[config.mk]
export PLATFORM = asap7
export DESIGN_NAME = tlul_host_arbiter
export DESIGN_NICKNAME = d
export VERILOG_FILES = /design/src/rtl/config_pkg.sv /design/src/rtl/tlul_pkg.sv /design/src/rtl/tlul_arb_idx_fifo.sv /design/src/rtl/tlul_host_arbiter.sv
export SDC_FILE = /design/constraint.sdc
export NUM_CORES = 1
export LEC_CHECK = 0
export BUFFER_PORTS_ARGS = -buffer_cell BUFx2_ASAP7_75t_R
export CORE_AREA = 1 1 13.4 13.6
export CORNER = TC
export DETAILED_ROUTE_END_ITERATION = 8
export DIE_AREA = 0 0 14.4 14.6
export GPL_ROUTABILITY_DRIVEN = 1
export GPL_TIMING_DRIVEN = 1
export PLACE_DENSITY = 0.69
export SETUP_SLACK_MARGIN = 20.0
export SYNTH_ARGS = -nofsm -noshare
export SYNTH_HDL_FRONTEND = slang
export SYNTH_HIERARCHICAL = 1
export SYNTH_MINIMUM_KEEP_SIZE = 0
export SYNTH_SLANG_ARGS = --single-unit
[constraint.sdc]
# times in ps, capacitances in fF
create_clock -name clk -period 630 [get_ports clk]
set_clock_uncertainty 15 [all_clocks]
set_input_delay 63 -clock clk [delete_from_list [all_inputs] [get_ports clk]]
set_output_delay 63 -clock clk [all_outputs]
set_load 1 [all_outputs]
[src/rtl/config_pkg.sv]
// Fabric-wide defaults for the host arbiter.
// Host count and response-routing FIFO depth.
package config_pkg;

  localparam int NumHosts       = 2;
  localparam int MaxOutstanding = 4;

endpackage

[src/rtl/tlul_pkg.sv]
// TL-UL channel bundles and opcodes shared by
// the hosts, the arbiter and the device port.
package tlul_pkg;

  typedef enum logic [2:0] {
    PutFullData    = 3'h0,
    PutPartialData = 3'h1,
    Get            = 3'h4
  } tl_a_op_e;

  typedef enum logic [2:0] {
    AccessAck     = 3'h0,
    AccessAckData = 3'h1
  } tl_d_op_e;

  typedef struct packed {
    logic        a_valid;
    tl_a_op_e    a_opcode;
    logic [2:0]  a_param;
    logic [1:0]  a_size;
    logic [7:0]  a_source;
    logic [31:0] a_address;
    logic [3:0]  a_mask;
    logic [31:0] a_data;
    logic        d_ready;
  } tl_h2d_t;

  typedef struct packed {
    logic        d_valid;
    tl_d_op_e    d_opcode;
    logic [2:0]  d_param;
    logic [1:0]  d_size;
    logic [7:0]  d_source;
    logic        d_sink;
    logic [31:0] d_data;
    logic        d_error;
    logic        a_ready;
  } tl_d2h_t;

endpackage

[src/rtl/tlul_arb_idx_fifo.sv]
// Host-index FIFO steering D responses back
// to the host whose request was granted.
module tlul_arb_idx_fifo #(
  parameter int Width = 1,
  parameter int Depth = 4
) (
  input  logic             clk,
  input  logic             rst_n,
  input  logic             push,
  input  logic             pop,
  input  logic [Width-1:0] wdata,
  output logic [Width-1:0] rdata,
  output logic             full,
  output logic             empty
);

  localparam int PtrW = (Depth > 1) ? $clog2(Depth) : 1;
  localparam int CntW = $clog2(Depth + 1);

  logic [Width-1:0] mem [Depth];
  logic [PtrW-1:0]  wr_ptr;
  logic [PtrW-1:0]  rd_ptr;
  logic [CntW-1:0]  cnt;
  logic             do_push;
  logic             do_pop;

  function automatic logic [PtrW-1:0] inc(
    input logic [PtrW-1:0] p
  );
    if (p == PtrW'(Depth - 1)) return '0;
    return p + 1'b1;
  endfunction

  assign full    = (cnt == CntW'(Depth));
  assign empty   = (cnt == '0);
  assign do_push = push & ~full;
  assign do_pop  = pop & ~empty;
  assign rdata   = mem[rd_ptr];

  // Storage and pointer/occupancy bookkeeping.
  always_ff @(posedge clk or negedge rst_n) begin
    if (!rst_n) begin
      wr_ptr <= '0;
      rd_ptr <= '0;
      cnt    <= '0;
      for (int i = 0; i < Depth; i++) mem[i] <= '0;
    end else begin
      if (do_push) begin
        mem[wr_ptr] <= wdata;
        wr_ptr      <= inc(wr_ptr);
      end
      if (do_pop) rd_ptr <= inc(rd_ptr);
      unique case (1'b1)
        (do_push & ~do_pop): cnt <= cnt + 1'b1;
        (do_pop & ~do_push): cnt <= cnt - 1'b1;
        default:             cnt <= cnt;
      endcase
    end
  end

endmodule

[src/rtl/tlul_host_arbiter.sv]
// Round-robin TL-UL host arbiter with grant
// lock and in-order D-channel steering.
module tlul_host_arbiter
  import tlul_pkg::*;
#(
  parameter int NumHosts       = config_pkg::NumHosts,
  parameter int MaxOutstanding = config_pkg::MaxOutstanding,
  localparam int IdxW          = $clog2(NumHosts)
) (
  input  logic    clk,
  input  logic    rst_n,
  input  tl_h2d_t host_req_i [NumHosts],
  output tl_d2h_t host_rsp_o [NumHosts],
  output tl_h2d_t dev_req_o,
  input  tl_d2h_t dev_rsp_i,
  output logic    err_unexp_d_o
);

  logic [IdxW-1:0] ptr_q;
  logic [IdxW-1:0] lock_idx_q;
  logic            lock_q;
  logic            err_q;
  logic [IdxW-1:0] rr_idx;
  logic            rr_found;
  logic [IdxW-1:0] win;
  logic [IdxW-1:0] head;
  logic            full;
  logic            empty;
  logic            accept;
  logic            pop;

  // Search from the pointer upward for the first requester.
  always_comb begin
    rr_found = 1'b0;
    rr_idx   = ptr_q;
    for (int i = 0; i < NumHosts; i++) begin
      if (!rr_found &&
          host_req_i[(int'(ptr_q) + i) % NumHosts].a_valid) begin
        rr_found = 1'b1;
        rr_idx   = IdxW'((int'(ptr_q) + i) % NumHosts);
      end
    end
  end

  assign win = lock_q ? lock_idx_q : rr_idx;

  // Forward the winner; drain stray responses when idle.
  always_comb begin
    dev_req_o         = host_req_i[win];
    dev_req_o.a_valid = rst_n & host_req_i[win].a_valid & ~full;
    dev_req_o.d_ready = rst_n &
                        (empty | host_req_i[head].d_ready);
  end

  // Per-host a_ready grant and D-channel steering.
  always_comb begin
    for (int h = 0; h < NumHosts; h++) begin
      host_rsp_o[h]         = dev_rsp_i;
      host_rsp_o[h].d_valid = rst_n & dev_rsp_i.d_valid &
                              ~empty & (head == IdxW'(h));
      host_rsp_o[h].a_ready = rst_n & dev_rsp_i.a_ready &
                              ~full & (win == IdxW'(h));
    end
  end

  assign accept = dev_req_o.a_valid & dev_rsp_i.a_ready;
  assign pop    = dev_rsp_i.d_valid & dev_req_o.d_ready & ~empty;

  assign err_unexp_d_o = err_q;

  // Pointer advance, stall lock and stray-response flag.
  always_ff @(posedge clk or negedge rst_n) begin
    if (!rst_n) begin
      ptr_q      <= '0;
      lock_q     <= 1'b0;
      lock_idx_q <= '0;
      err_q      <= 1'b0;
    end else begin
      err_q <= dev_rsp_i.d_valid & empty;
      if (accept) begin
        lock_q <= 1'b0;
        ptr_q  <= (win == IdxW'(NumHosts - 1)) ?
                  '0 : win + 1'b1;
      end else if (dev_req_o.a_valid) begin
        lock_q     <= 1'b1;
        lock_idx_q <= win;
      end
    end
  end

  tlul_arb_idx_fifo #(
    .Width (IdxW),
    .Depth (MaxOutstanding)
  ) u_idx_fifo (
    .clk   (clk),
    .rst_n (rst_n),
    .push  (accept),
    .pop   (pop),
    .wdata (win),
    .rdata (head),
    .full  (full),
    .empty (empty)
  );

endmodule

Yosys cells after proc, flatten, opt, wreduce, memory -nomap -nowiden
Index checks and enable logic that the tools add are counted.
W data, S select, Z words.
{ "word_totals": {"input_bits": 226, "register_bits": 15, "out_inout_bits": 191} }
{ "op_classes": {"reduce_logical": 7, "eq_ne": 3, "magnitude_cmp": 7, "addsub": 6, "mux": 33, "n_bitwise": 34} }
{ "op_table": {"columns": ["op", "n"], "rows": [
  ["$mux W86", 9],
  ["$ge A32 B2 Y1 const B", 2],
  ["$not A1 Y32", 1],
  ["$not A32 Y32", 1],
  ["$and A1 B1 Y1", 19],
  ["$mux W1", 16],
  ["$mux W2", 4],
  ["$not A1 Y1", 7],
  ["$ge A3 B3 Y1 const B", 2],
  ["$not A2 Y3", 2],
  ["$pmux W3 S2", 1],
  ["$add A2 B1 Y2 const B", 2],
  ["$bwmux W4", 1],
  ["$eq A2 B2 Y1 const B", 2],
  ["$ge A2 B2 Y1 const B", 2],
  ["$not A1 Y2", 2],
  ["$reduce_bool A2 Y1", 2],
  ["$add A3 B1 Y3 const B", 1],
  ["$eq A3 B3 Y1 const B", 1],
  ["$logic_not A3 Y1", 1],
  ["$lt A3 B1 Y1 const B", 1],
  ["$sub A3 B1 Y3 const B", 1],
  ["$add A1 B1 Y1 const B", 2],
  ["$bmux W1 S2", 1],
  ["6 further kinds", 7]
]} }

Depth between registers and ports, before layout
Gate-level depths: netlist (run 1).
{ "depth": {"depth_word": 20, "ltp_mapped": 11, "ltp_nobuf": 10} }

Modules after synthesis
The synthesis (run 1) kept the hierarchy.
{ "modules_own_cells": {"columns": ["mod", "n_inst", "cells_per_inst", "seq_area_each_um2", "area_per_inst_um2"], "rows": [
  ["tlul_host_arbiter", 1, 347, 1.516, 32.980],
  ["tlul_arb_idx_fifo", 1, 69, 4.170, 9.579]
]} }

Worst setup path before layout (run 1)
No wires, ideal clock.
{ "synth_timing": {"path_kind": "register to register", "from": "register u_idx_fifo.cnt[0]", "to": "register u_idx_fifo.cnt[2]", "period_less_slack_ps": 358.6, "path_buffers": 1, "arrival_time_ps": 335.1, "path_stages_with_launch": 11, "setup_slack_ps": 271.4, "path_cell_list": "DFFASRHQNx1 > NAND2x1 > NOR2x1 > INVx1 > OA211x2 > OA211x2 > BUFx2 > INVx1 > OR3x1 > OR3x1 > OA211x2"} }
{ "synth_via": {"word_cells_on_any_way": 20, "classes_between": "add/sub (2); eq/ne (1); mux (1); bitwise (14); reduce/logical (2)"} }
{ "synth_lines": {"columns": ["item", "line", "text"], "rows": [
  ["from (decl)", "tlul_arb_idx_fifo.sv:23", "logic [CntW-1:0] cnt;"],
  ["from (signal assigned)", "tlul_arb_idx_fifo.sv:54", "(do_push & ~do_pop): cnt <= cnt + 1'b1;"],
  ["from (signal assigned)", "tlul_arb_idx_fifo.sv:55", "(do_pop & ~do_push): cnt <= cnt - 1'b1;"],
  ["from (signal assigned)", "tlul_arb_idx_fifo.sv:56", "default: cnt <= cnt;"],
  ["$eq A3 B3 Y1 (*)", "tlul_arb_idx_fifo.sv:34", "assign full = (cnt == CntW'(Depth));"],
  ["via full", "tlul_host_arbiter.sv:27", "logic full;"],
  ["$not A1 Y1 (*)", "tlul_host_arbiter.sv:50", "dev_req_o.a_valid = rst_n & host_req_i[win].a_valid & ~full;"],
  ["$and A1 B1 Y1 (*)", "tlul_host_arbiter.sv:50", null],
  ["$and A1 B1 Y1 (*)", "tlul_host_arbiter.sv:66", "assign accept = dev_req_o.a_valid & dev_rsp_i.a_ready;"],
  ["via accept", "tlul_host_arbiter.sv:29", "logic accept;"],
  ["$and A1 B1 Y1 (*)", "tlul_arb_idx_fifo.sv:36", "assign do_push = push & ~full;"],
  ["$not A1 Y1", "tlul_arb_idx_fifo.sv:55", null],
  ["$and A1 B1 Y1", "tlul_arb_idx_fifo.sv:55", null],
  ["$pmux W3 S2 or $reduce_bool A2 Y1 (tied branches)", null, null]
]} }
Mark *: on every way through the listed nets, which the timed path passes. The rest lies on a longest branch.
A chain may end at the register's enable or synchronous reset.

==> out/qor.yml, run 1 <==
setup_path:
  cp_cell_sequence: "INVx3 > NAND2x2 > OAI21x1 > BUFx3 > AO21x2 > BUFx2"
  path_delay_family: "buffers and inverters"
  critPathMaxFanout: 87
  critPathBufInv: 3
  reg2reg_slack_ps: 223
  cp.arrival_ps: 442
  cp-end-kind: "primary output"
  cpMaxStageDelayCell: "BUFx3"
  worst_setup_path_start_kind: "flip-flop"
  cpPeakStageDelay_ps: 77
  worst-setup-path-type: "flip-flop to primary output"
  crit_required_ps: 552
clock_tree:
  clockBufferDepth: 2
  clock_sinks: 15
  cts_buffers: 3
  clock_latency_ps: 50
  clkSlewWorstSetupHoldPaths_ps: 20
  tritoncts: "built"
  ctsResizeCount: 0
  post-cts-setup-buffers: 0
  clock-root-buffer: "BUFx4"
  cts_max_level: 1
  postCtsHoldBufs: 0
drt:
  viasPerCell: 7.15
  wire_per_inst_um: 2.30
  vias: 4672
  drt_iter0_drc: 249
  drt-pass1-iter-count: 4
  postRouteAntennaNets: 0
  drc_errors: 0
  totalWireLength_um: 1500
power_and_ir_drop:
  p_leak_uw: 0.0462
  power_density_nw_per_um2: 5200
  ir_drop_v: 0.00106
sta:
  finalHoldViolations: 0
  post-route-period-util_pct: 82.5
  relSlewSlack_pct: 25.8
  finalWorstSetupSlack_ps: 110
  setup_viol: 0
  tightestPinTransition_ps: 237
  rsz0062_at_grt: "no"
  fin_setup_tns_ps: 0
  slew_viol_final: 0
  period_minus_slack_ps: 520
  max_freq_ghz: 1.92
synth:
  yosysTopAreaCell: "OA211x2"
  synth_xor_xnor_area_share_pct: 1.95
  ys_seq_elements: 15
  synth_area_leaders: "OA211x2 (25%), BUFx2 (22%), AO21x2 (14%)"
  synth_comb_area_leader: "compound AO/OA/AOI/OAI gates"
  synth.top_cells.by_count: "BUFx2 (128), OA211x2 (91), AO21x2 (60)"
  post-synth-top-area-fraction_pct: 24.9
  yosysWarnings: 33
  synthAdderAreaFrac_pct: 0.308
  async_flop_share_pct: 100
  synth-simple-area-share_pct: 7.30
  yosysSeqAreaShare_pct: 13.4
  synth_compound_area_share_pct: 49.6
  synth_flop_cell: "DFFASRHQNx1"
  synth_cells: 416
  post_synth_num_cell_types: 28
  syn_area_um2: 42.6
  synth.most_common_cell: "BUFx2"
  synth_area_per_cell_um2: 0.102
floorplan:
  start_util_pct: 27.7
  die_w_um: 14.4
  ios: 417
  die_y_um: 14.6
  rows: 46
  core_um2: 154
  die_area_um2: 210
grt:
  grt_max_degree: 88
  grt_first_pass_wirelength_um: 2250
  grt-ovfl-total: 0
  grt_usage_pct: 8.04
  grt_pass1_vias: 4461
final_layout:
  n_antenna_cell: 0
  area.growth.synth_to_final_pct: 29.6
  drive_above_1_share_pct: 79.3
  fin_nets: 788
placement:
  dp_worst_setup_slack_ps: 167
  gp_congestion: 0.598
  io_buffers: 266
  detailed_place_hpwl_um: 1210
flow_run:
  drv_cap: 0
hold_path:
  hp-class: "input pin to asynchronous set/reset pin"
outcome:
  status: "complete, no violations"
==> metrics by stage <==
stage / hold slack (ps) / cells / cell area, um^2 / power [uW] / util [%]
3_3_place_gp: 55.1 / 649 / 54.8 / 265 / 35.7
3_5_place_dp: 57.0 / 649 / 54.8 / 268 / 35.7
2_1_floorplan: 26.8 / 429 / 43.1 / 221 / -
5_1_grt: 7.77 / 653 / 55.2 / 299 / 35.9
6_report: 5.46 / 653 / 55.2 / 287 / 35.9
4_1_cts: 6.82 / 653 / 55.2 / 287 / 35.9
==> placed cells by master (no fill, tap or decap), drive strengths merged <==
| cell type | synthesis | layout |
|---|---|---|
| AOI21 | 5 | 5 |
| INV | 20 | 20 |
| TIEHI | 2 | 15 |
| OAI21 | 2 | 2 |
| AND4 | 3 | 3 |
| MAJ | 1 | 1 |
| OA21 | 5 | 5 |
| AO21 | 95 | 95 |
| XNOR2 | 4 | 4 |
| OA211 | 91 | 91 |
| NAND2 | 7 | 7 |
| OR3 | 6 | 6 |
| AND2 | 7 | 7 |
| AND3 | 5 | 5 |
| NOR2 | 4 | 4 |
| OR2 | 2 | 2 |
| XOR2 | 1 | 1 |
| DFFASRHQN | 15 | 15 |
| BUF | 141 | 273 |
==> flip-flops by register name, indices dropped and copies added, names as in the netlist <==
name / cells
lock_idx_q: 1
u_idx_fifo/cnt: 3
err_unexp_d_o: 1
ptr_q: 1
u_idx_fifo/wr_ptr: 2
lock_q: 1
u_idx_fifo/mem: 4
u_idx_fifo/rd_ptr: 2
==> layer usage <==
layer / vias to the layer above / GRT usage (%) / wire, um
M1: 1663 / - / -
M2: 2260 / 15.8 / 462
M3: 438 / 13.9 / 583
M4: 238 / 4.32 / 244
M5: 73 / 5.18 / 190
M6: 0 / 1.42 / 23
M7: - / 0 / 0
==> kinds of logic (layout without fill, tap and decap cells) <==
family,Yosys count,in the layout
other cells,2,15
fa+ha+maj,1,1
flops,15,15
xor+xnor,5,5
compound gates,198,198
buf+inv,161,293
simple gates,34,34
==> area by class of cell <==
type                       instances  area [um^2]
clock buffer                       4        0.379
fill                             720         98.4
inverter                          20        0.919
multi-input combinational        238         25.2
sequential                        15         5.69
tap                               92         2.68
tie                               15        0.656
timing repair buffer             269         19.7
==> worst register-to-register path: stages, from the launching register on <==
cell and delay, ps:
DFFASRHQNx1 76, INVx3 61, NAND2x2 45, OAI21x1 16, BUFx3 77, INVx2 51
AND3x1 31, OR2x2 19
==> where the power goes <==
group	internal, uW	switching [uW]	total, uW
clock network	10.2	9.07	19.2
logic	120	93.1	214
registers	41.3	12.6	53.9
==> final timing paths <==
| check | start | end | depth (start not counted) |
|---|---|---|---|
| worst max-delay path | lock_q | dev_req_o[3] | 6 |
| worst min-delay path | rst_n | err_unexp_d_o | 1 |
| worst max register to register | lock_q | u_idx_fifo/mem[2] | 7 |
| worst min register to register | lock_q | lock_q | 1 |
| max in group asynchronous | rst_n | u_idx_fifo/mem[3] | 1 |
| min in group clk | dev_rsp_i[51] | err_unexp_d_o | 2 |
Note: power is estimated with default switching activity, not from simulation.
==> run 2: changes to the inputs <==
Settings changed: PLACE_DENSITY 0.69 to 0.71.
Clock period 630 ps to 430 ps, I/O delays scaled along.
==> run 2 against run 1 <==
The flow now finishes with violations (setup timing). Clock power up 90%. Via count fell by 2.0%. Critical path depth down 1. Utilization up 0.67 points. Hold slack gained 4.1 ps. First-iteration DRC count shrank 18%. Register-to-register slack worse by 160 ps. Die area is the same. Largest cell class unchanged.
==> out/qor.yml, run 2 (synthesis results as in run 1) <==
setup_path:
  crit_required_ps: 372
  cp_cell_sequence: "NAND2x2 > OAI21x1 > BUFx10 > AO21x2 > BUFx2"
  worst_setup_path_start_kind: "flip-flop"
  cpMaxStageDelayCell: "DFFASRHQNx1"
  worst-setup-path-type: "flip-flop to primary output"
  cp-end-kind: "primary output"
  reg2reg_slack_ps: 59
  cpPeakStageDelay_ps: 86
  critPathMaxFanout: 87
  cp.arrival_ps: 378
power_and_ir_drop:
  power_density_nw_per_um2: 7660
  ir_drop_v: 0.00161
  p_leak_uw: 0.0477
clock_tree:
  cts_max_level: 1
  tritoncts: "built"
  cts_buffers: 3
  clock-root-buffer: "BUFx4"
  clkSlewWorstSetupHoldPaths_ps: 20
  clockBufferDepth: 2
  clock_sinks: 15
  clock_latency_ps: 51
placement:
  place_area_um2: 55.2
  dp.cells: 652
  dp_worst_setup_slack_ps: 62.6
  io_buffers: 266
  gp_congestion: 0.562
  detailed_place_hpwl_um: 1170
drt:
  totalWireLength_um: 1460
  postRouteAntennaNets: 0
  drt-pass1-iter-count: 4
  wire_per_inst_um: 2.21
  drt_iter0_drc: 204
  viasPerCell: 6.93
  vias: 4580
  drc_errors: 0
hold_path:
  hp-class: "input pin to asynchronous set/reset pin"
final_layout:
  largest_reg_flops: 4
  stdcell_count: 661
  final_cell_mix: "BUFx2 (268), OA211x2 (91), AO21x2 (60)"
  top_register: "u_idx_fifo/mem"
  fin_nets: 796
  area.growth.synth_to_final_pct: 32.1
  post-route-cell-area_um2: 56.2
  n_antenna_cell: 0
  final_common_cell: "BUFx2"
  drive_above_1_share_pct: 79.4
  reg_top3: "u_idx_fifo/mem (4), u_idx_fifo/cnt (3)"
grt:
  grt_max_degree: 88
  grt_first_pass_wirelength_um: 2120
  grt_pass1_vias: 4246
  grt_usage_pct: 7.55
  grt-ovfl-total: 0
sta:
  period_minus_slack_ps: 436
  setup_viol: 22
  relSlewSlack_pct: 39.8
  finalHoldViolations: 0
  max_freq_ghz: 2.29
  post-route-period-util_pct: 102
  finalWorstSetupSlack_ps: -6.49
  slew_viol_final: 0
  tightestPinTransition_ps: 193
  rsz0062_at_grt: "no"
floorplan:
  core_um2: 154
  start_util_pct: 27.7
  ios: 417
  die_w_um: 14.4
  rows: 46
  die_y_um: 14.6
  die_area_um2: 210
outcome:
  violations: "setup timing"
  status: "complete, but fails checks"
flow_run:
  drv_cap: 0
## run 2: cell count changes in the layout (fill, tap and decap cells not counted)
cell	change
BUFx3	+2
NAND2x1	+1
BUFx6f	+2
BUFx10	+2
BUFx2	+1
## run 2: worst max-delay path: cells and delay by family, from the launching register on
| kind | cells | cell delay, ps |
|---|---|---|
| buf+inv | 2 | 59 |
| flops | 1 | 86 |
| simple gates | 1 | 50 |
| compound gates | 2 | 77 |
## run 2: layer usage
| metal | GRT usage [%] | routed length, um | vias to the layer above |
|---|---|---|---|
| M1 | - | - | 1679 |
| M2 | 15.0 | 457 | 2181 |
| M3 | 12.4 | 553 | 410 |
| M4 | 4.71 | 251 | 249 |
| M5 | 4.74 | 173 | 55 |
| M6 | 1.39 | 24 | 6 |
| M7 | 0 | 0 | - |
## run 2: where the power goes
group          internal, uW  switching (uW)  leakage [uW]
registers              60.5            18.6       0.00260
logic                   180             135        0.0445
clock network          22.3            14.1      0.000665
total                   263             168        0.0477
## run 2: cell type report
cell class	instances	area (um^2)
Clock buffer	4	0.510
Fill cell	745	97.4
Inverter	20	0.919
Multi-Input combinational cell	239	25.3
Sequential cell	15	5.69
Tap cell	92	2.68
Tie cell	15	0.656
Timing Repair Buffer	276	20.5
## run 2: stage by stage
step / TNS, ps / hold WS [ps] / power (uW) / utilization (%)
5_1_grt: 0 / 11.1 / 449 / 36.6
4_1_cts: 0 / 10.8 / 431 / 36.4
3_5_place_dp: 0 / 52.6 / 393 / 36.0
2_1_floorplan: 0 / 6.84 / 324 / -
6_report: -72.0 / 9.56 / 431 / 36.6
3_3_place_gp: 0 / 53.1 / 392 / 36.0
## run 2: final timing paths
check,from,end,depth (start not counted)
worst min-delay path,rst_n,err_unexp_d_o,3
min in group clk,host_req_i[85],ptr_q,3
worst max register to register,u_idx_fifo/cnt[0],u_idx_fifo/cnt[2],9
max in group asynchronous,rst_n,u_idx_fifo/wr_ptr[0],3
worst min register to register,u_idx_fifo/rd_ptr[1],u_idx_fifo/rd_ptr[1],2
worst max-delay path,lock_idx_q,dev_req_o[27],5
## run 2: repair_timing
action / CTS / global route
gates cloned: 0 / 1
setup endpoints to repair: 51 / 65
setup buffers: 0 / 2
hold buffers: 2 / 0
pin swaps: 1 / 1
resized for setup: 2 / 0
hold endpoints to repair: 16 / 0
==> run 3: changes to the inputs <==
Settings changed: PLACE_DENSITY 0.71 to default, PLACE_DENSITY_LB_ADDON from default to 0.25.
==> run 3 against run 2 <==
The flow now finishes without violations. Critical path type unchanged. Register-to-register slack got worse by 4 ps. Clock power decreased by 22%. First-iteration DRC count decreased by 1.5%. Sequential power about the same. Die area unchanged. Largest power group unchanged. Clock-buffer cell count unchanged. Critical path depth unchanged. Critical endpoint is now dev_req_o[37]. Flip-flop and latch count unchanged.
==> out/qor.yml, run 3 (synthesis results as in run 1) <==
sta:
  rsz0062_at_grt: "no"
  period_minus_slack_ps: 404
  fin_setup_tns_ps: 0
  finalHoldViolations: 0
  relSlewSlack_pct: 48.9
  slew_viol_final: 0
  tightestPinTransition_ps: 163
  post-route-period-util_pct: 93.9
  setup_viol: 0
  max_freq_ghz: 2.48
drt:
  drt-pass1-iter-count: 4
  drt_iter0_drc: 201
  drc_errors: 0
  totalWireLength_um: 1750
  vias: 4679
  wire_per_inst_um: 2.65
  viasPerCell: 7.08
  postRouteAntennaNets: 0
floorplan:
  die_area_um2: 210
  ios: 417
  die_w_um: 14.4
  rows: 46
  core_um2: 154
  start_util_pct: 27.7
  die_y_um: 14.6
power_and_ir_drop:
  clock_power_share_pct: 6.7
  ir_drop_v: 0.00149
  p_leak_uw: 0.0473
  power_density_nw_per_um2: 7550
  power_switching_uw: 169
  pwr-share-seq_pct: 18.7
  p_int_uw: 253
  comb_power_share_pct: 74.6
  switching_share_pct: 40.1
placement:
  detailed_place_hpwl_um: 1430
  io_buffers: 266
  gp_congestion: 0.642
clock_tree:
  clock_sinks: 15
  tritoncts: "built"
  clockBufferDepth: 2
  clock_latency_ps: 50
  clock-root-buffer: "BUFx4"
  cts_buffers: 3
  cts_max_level: 1
  clkSlewWorstSetupHoldPaths_ps: 19
final_layout:
  drive_above_1_share_pct: 79.3
  fin_util_pct: 36.5
  fin_nets: 796
  n_fill_cell: 788
  n_antenna_cell: 0
  top_register: "u_idx_fifo/mem"
  largest_reg_flops: 4
  final_common_cell: "BUFx2"
  area.growth.synth_to_final_pct: 31.6
  reg_top3: "u_idx_fifo/mem (4), u_idx_fifo/cnt (3)"
  final_cell_mix: "BUFx2 (269), OA211x2 (91), AO21x2 (60)"
setup_path:
  cp.arrival_ps: 346
  critPathMaxFanout: 84
  crit_required_ps: 372
  cp-startpoint: "lock_q"
  worst-setup-path-type: "flip-flop to primary output"
  worst_setup_path_start_kind: "flip-flop"
  r2r_start: "u_idx_fifo/cnt[0]"
  cp-end-kind: "primary output"
outcome:
  status: "complete, no violations"
grt:
  grt_first_pass_wirelength_um: 2470
  grt_max_degree: 85
  grt_pass1_vias: 4429
  grt-ovfl-total: 0
  grt_usage_pct: 9.34
hold_path:
  hp-class: "input pin to asynchronous set/reset pin"
flow_run:
  drv_cap: 0
run 3: path summary, 6_finish.rpt:
path | end | slack, ps | cells after the start
worst max-delay path | dev_req_o[37] | 26 | 5
worst min register to register | u_idx_fifo/rd_ptr[1] | 57 | 2
min in group clk | ptr_q | 14 | 3
max in group asynchronous | u_idx_fifo/mem[1] | 367 | 3
worst max register to register | u_idx_fifo/cnt[2] | 55 | 9
worst min-delay path | u_idx_fifo/wr_ptr[0] | 10 | 3
run 3: power groups by stage:
stage               clock network [uW]  registers, uW  logic (uW)
finish                            28.5           78.9         315
global route                      30.7           80.5         330
floorplan                            0           72.9         251
detailed placement                   0           80.4         313
CTS                               29.1           79.6         316
global placement                     0           79.9         312
run 3: metal layers:
metal  global-route usage [%]  wire length (um)
M5                       5.99               207
M4                       7.14               336
M7                          0                 0
M2                       16.9               515
M3                       14.6               624
M6                       3.91                68
run 3: final cells by class:
cell class | instances | area [um^2] | area share, %
timing repair buffer | 275 | 20.3 | 36.3
multi-input combinational | 240 | 25.4 | 45.3
inverter | 20 | 0.919 | 1.64
sequential | 15 | 5.69 | 10.2
tap | 92 | 2.68 | 4.79
tie | 15 | 0.656 | 1.17
clock buffer | 4 | 0.379 | 0.677
run 3: stage by stage:
| step | cells | setup WS (ps) | area (um^2) | hold slack (ps) | total power (uW) |
|---|---|---|---|---|---|
| 2_1_floorplan | 429 | 71.4 | 43.1 | 6.84 | 324 |
| 6_report | 661 | 26.4 | 56.0 | 10.1 | 423 |
| 3_5_place_dp | 652 | 53.7 | 55.1 | 53.5 | 394 |
| 3_3_place_gp | 652 | 59.8 | 55.1 | 53.2 | 392 |
| 4_1_cts | 660 | 23.0 | 55.8 | 11.9 | 424 |
| 5_1_grt | 661 | 20.5 | 56.0 | 12.8 | 441 |
run 3: critical path, stage by stage, from the launching register on:
cell and delay, ps:
DFFASRHQNx1 77, INVx3 24, BUFx5 48, OA211x2 58, AO21x2 26, BUFx2 20
run 3: timing repair:
action	CTS	global route
hold endpoints to repair	16	0
setup buffers	0	1
setup endpoints to repair	86	67
resized for setup	1	4
pin swaps	1	0
hold buffers	2	0
gates cloned	2	0
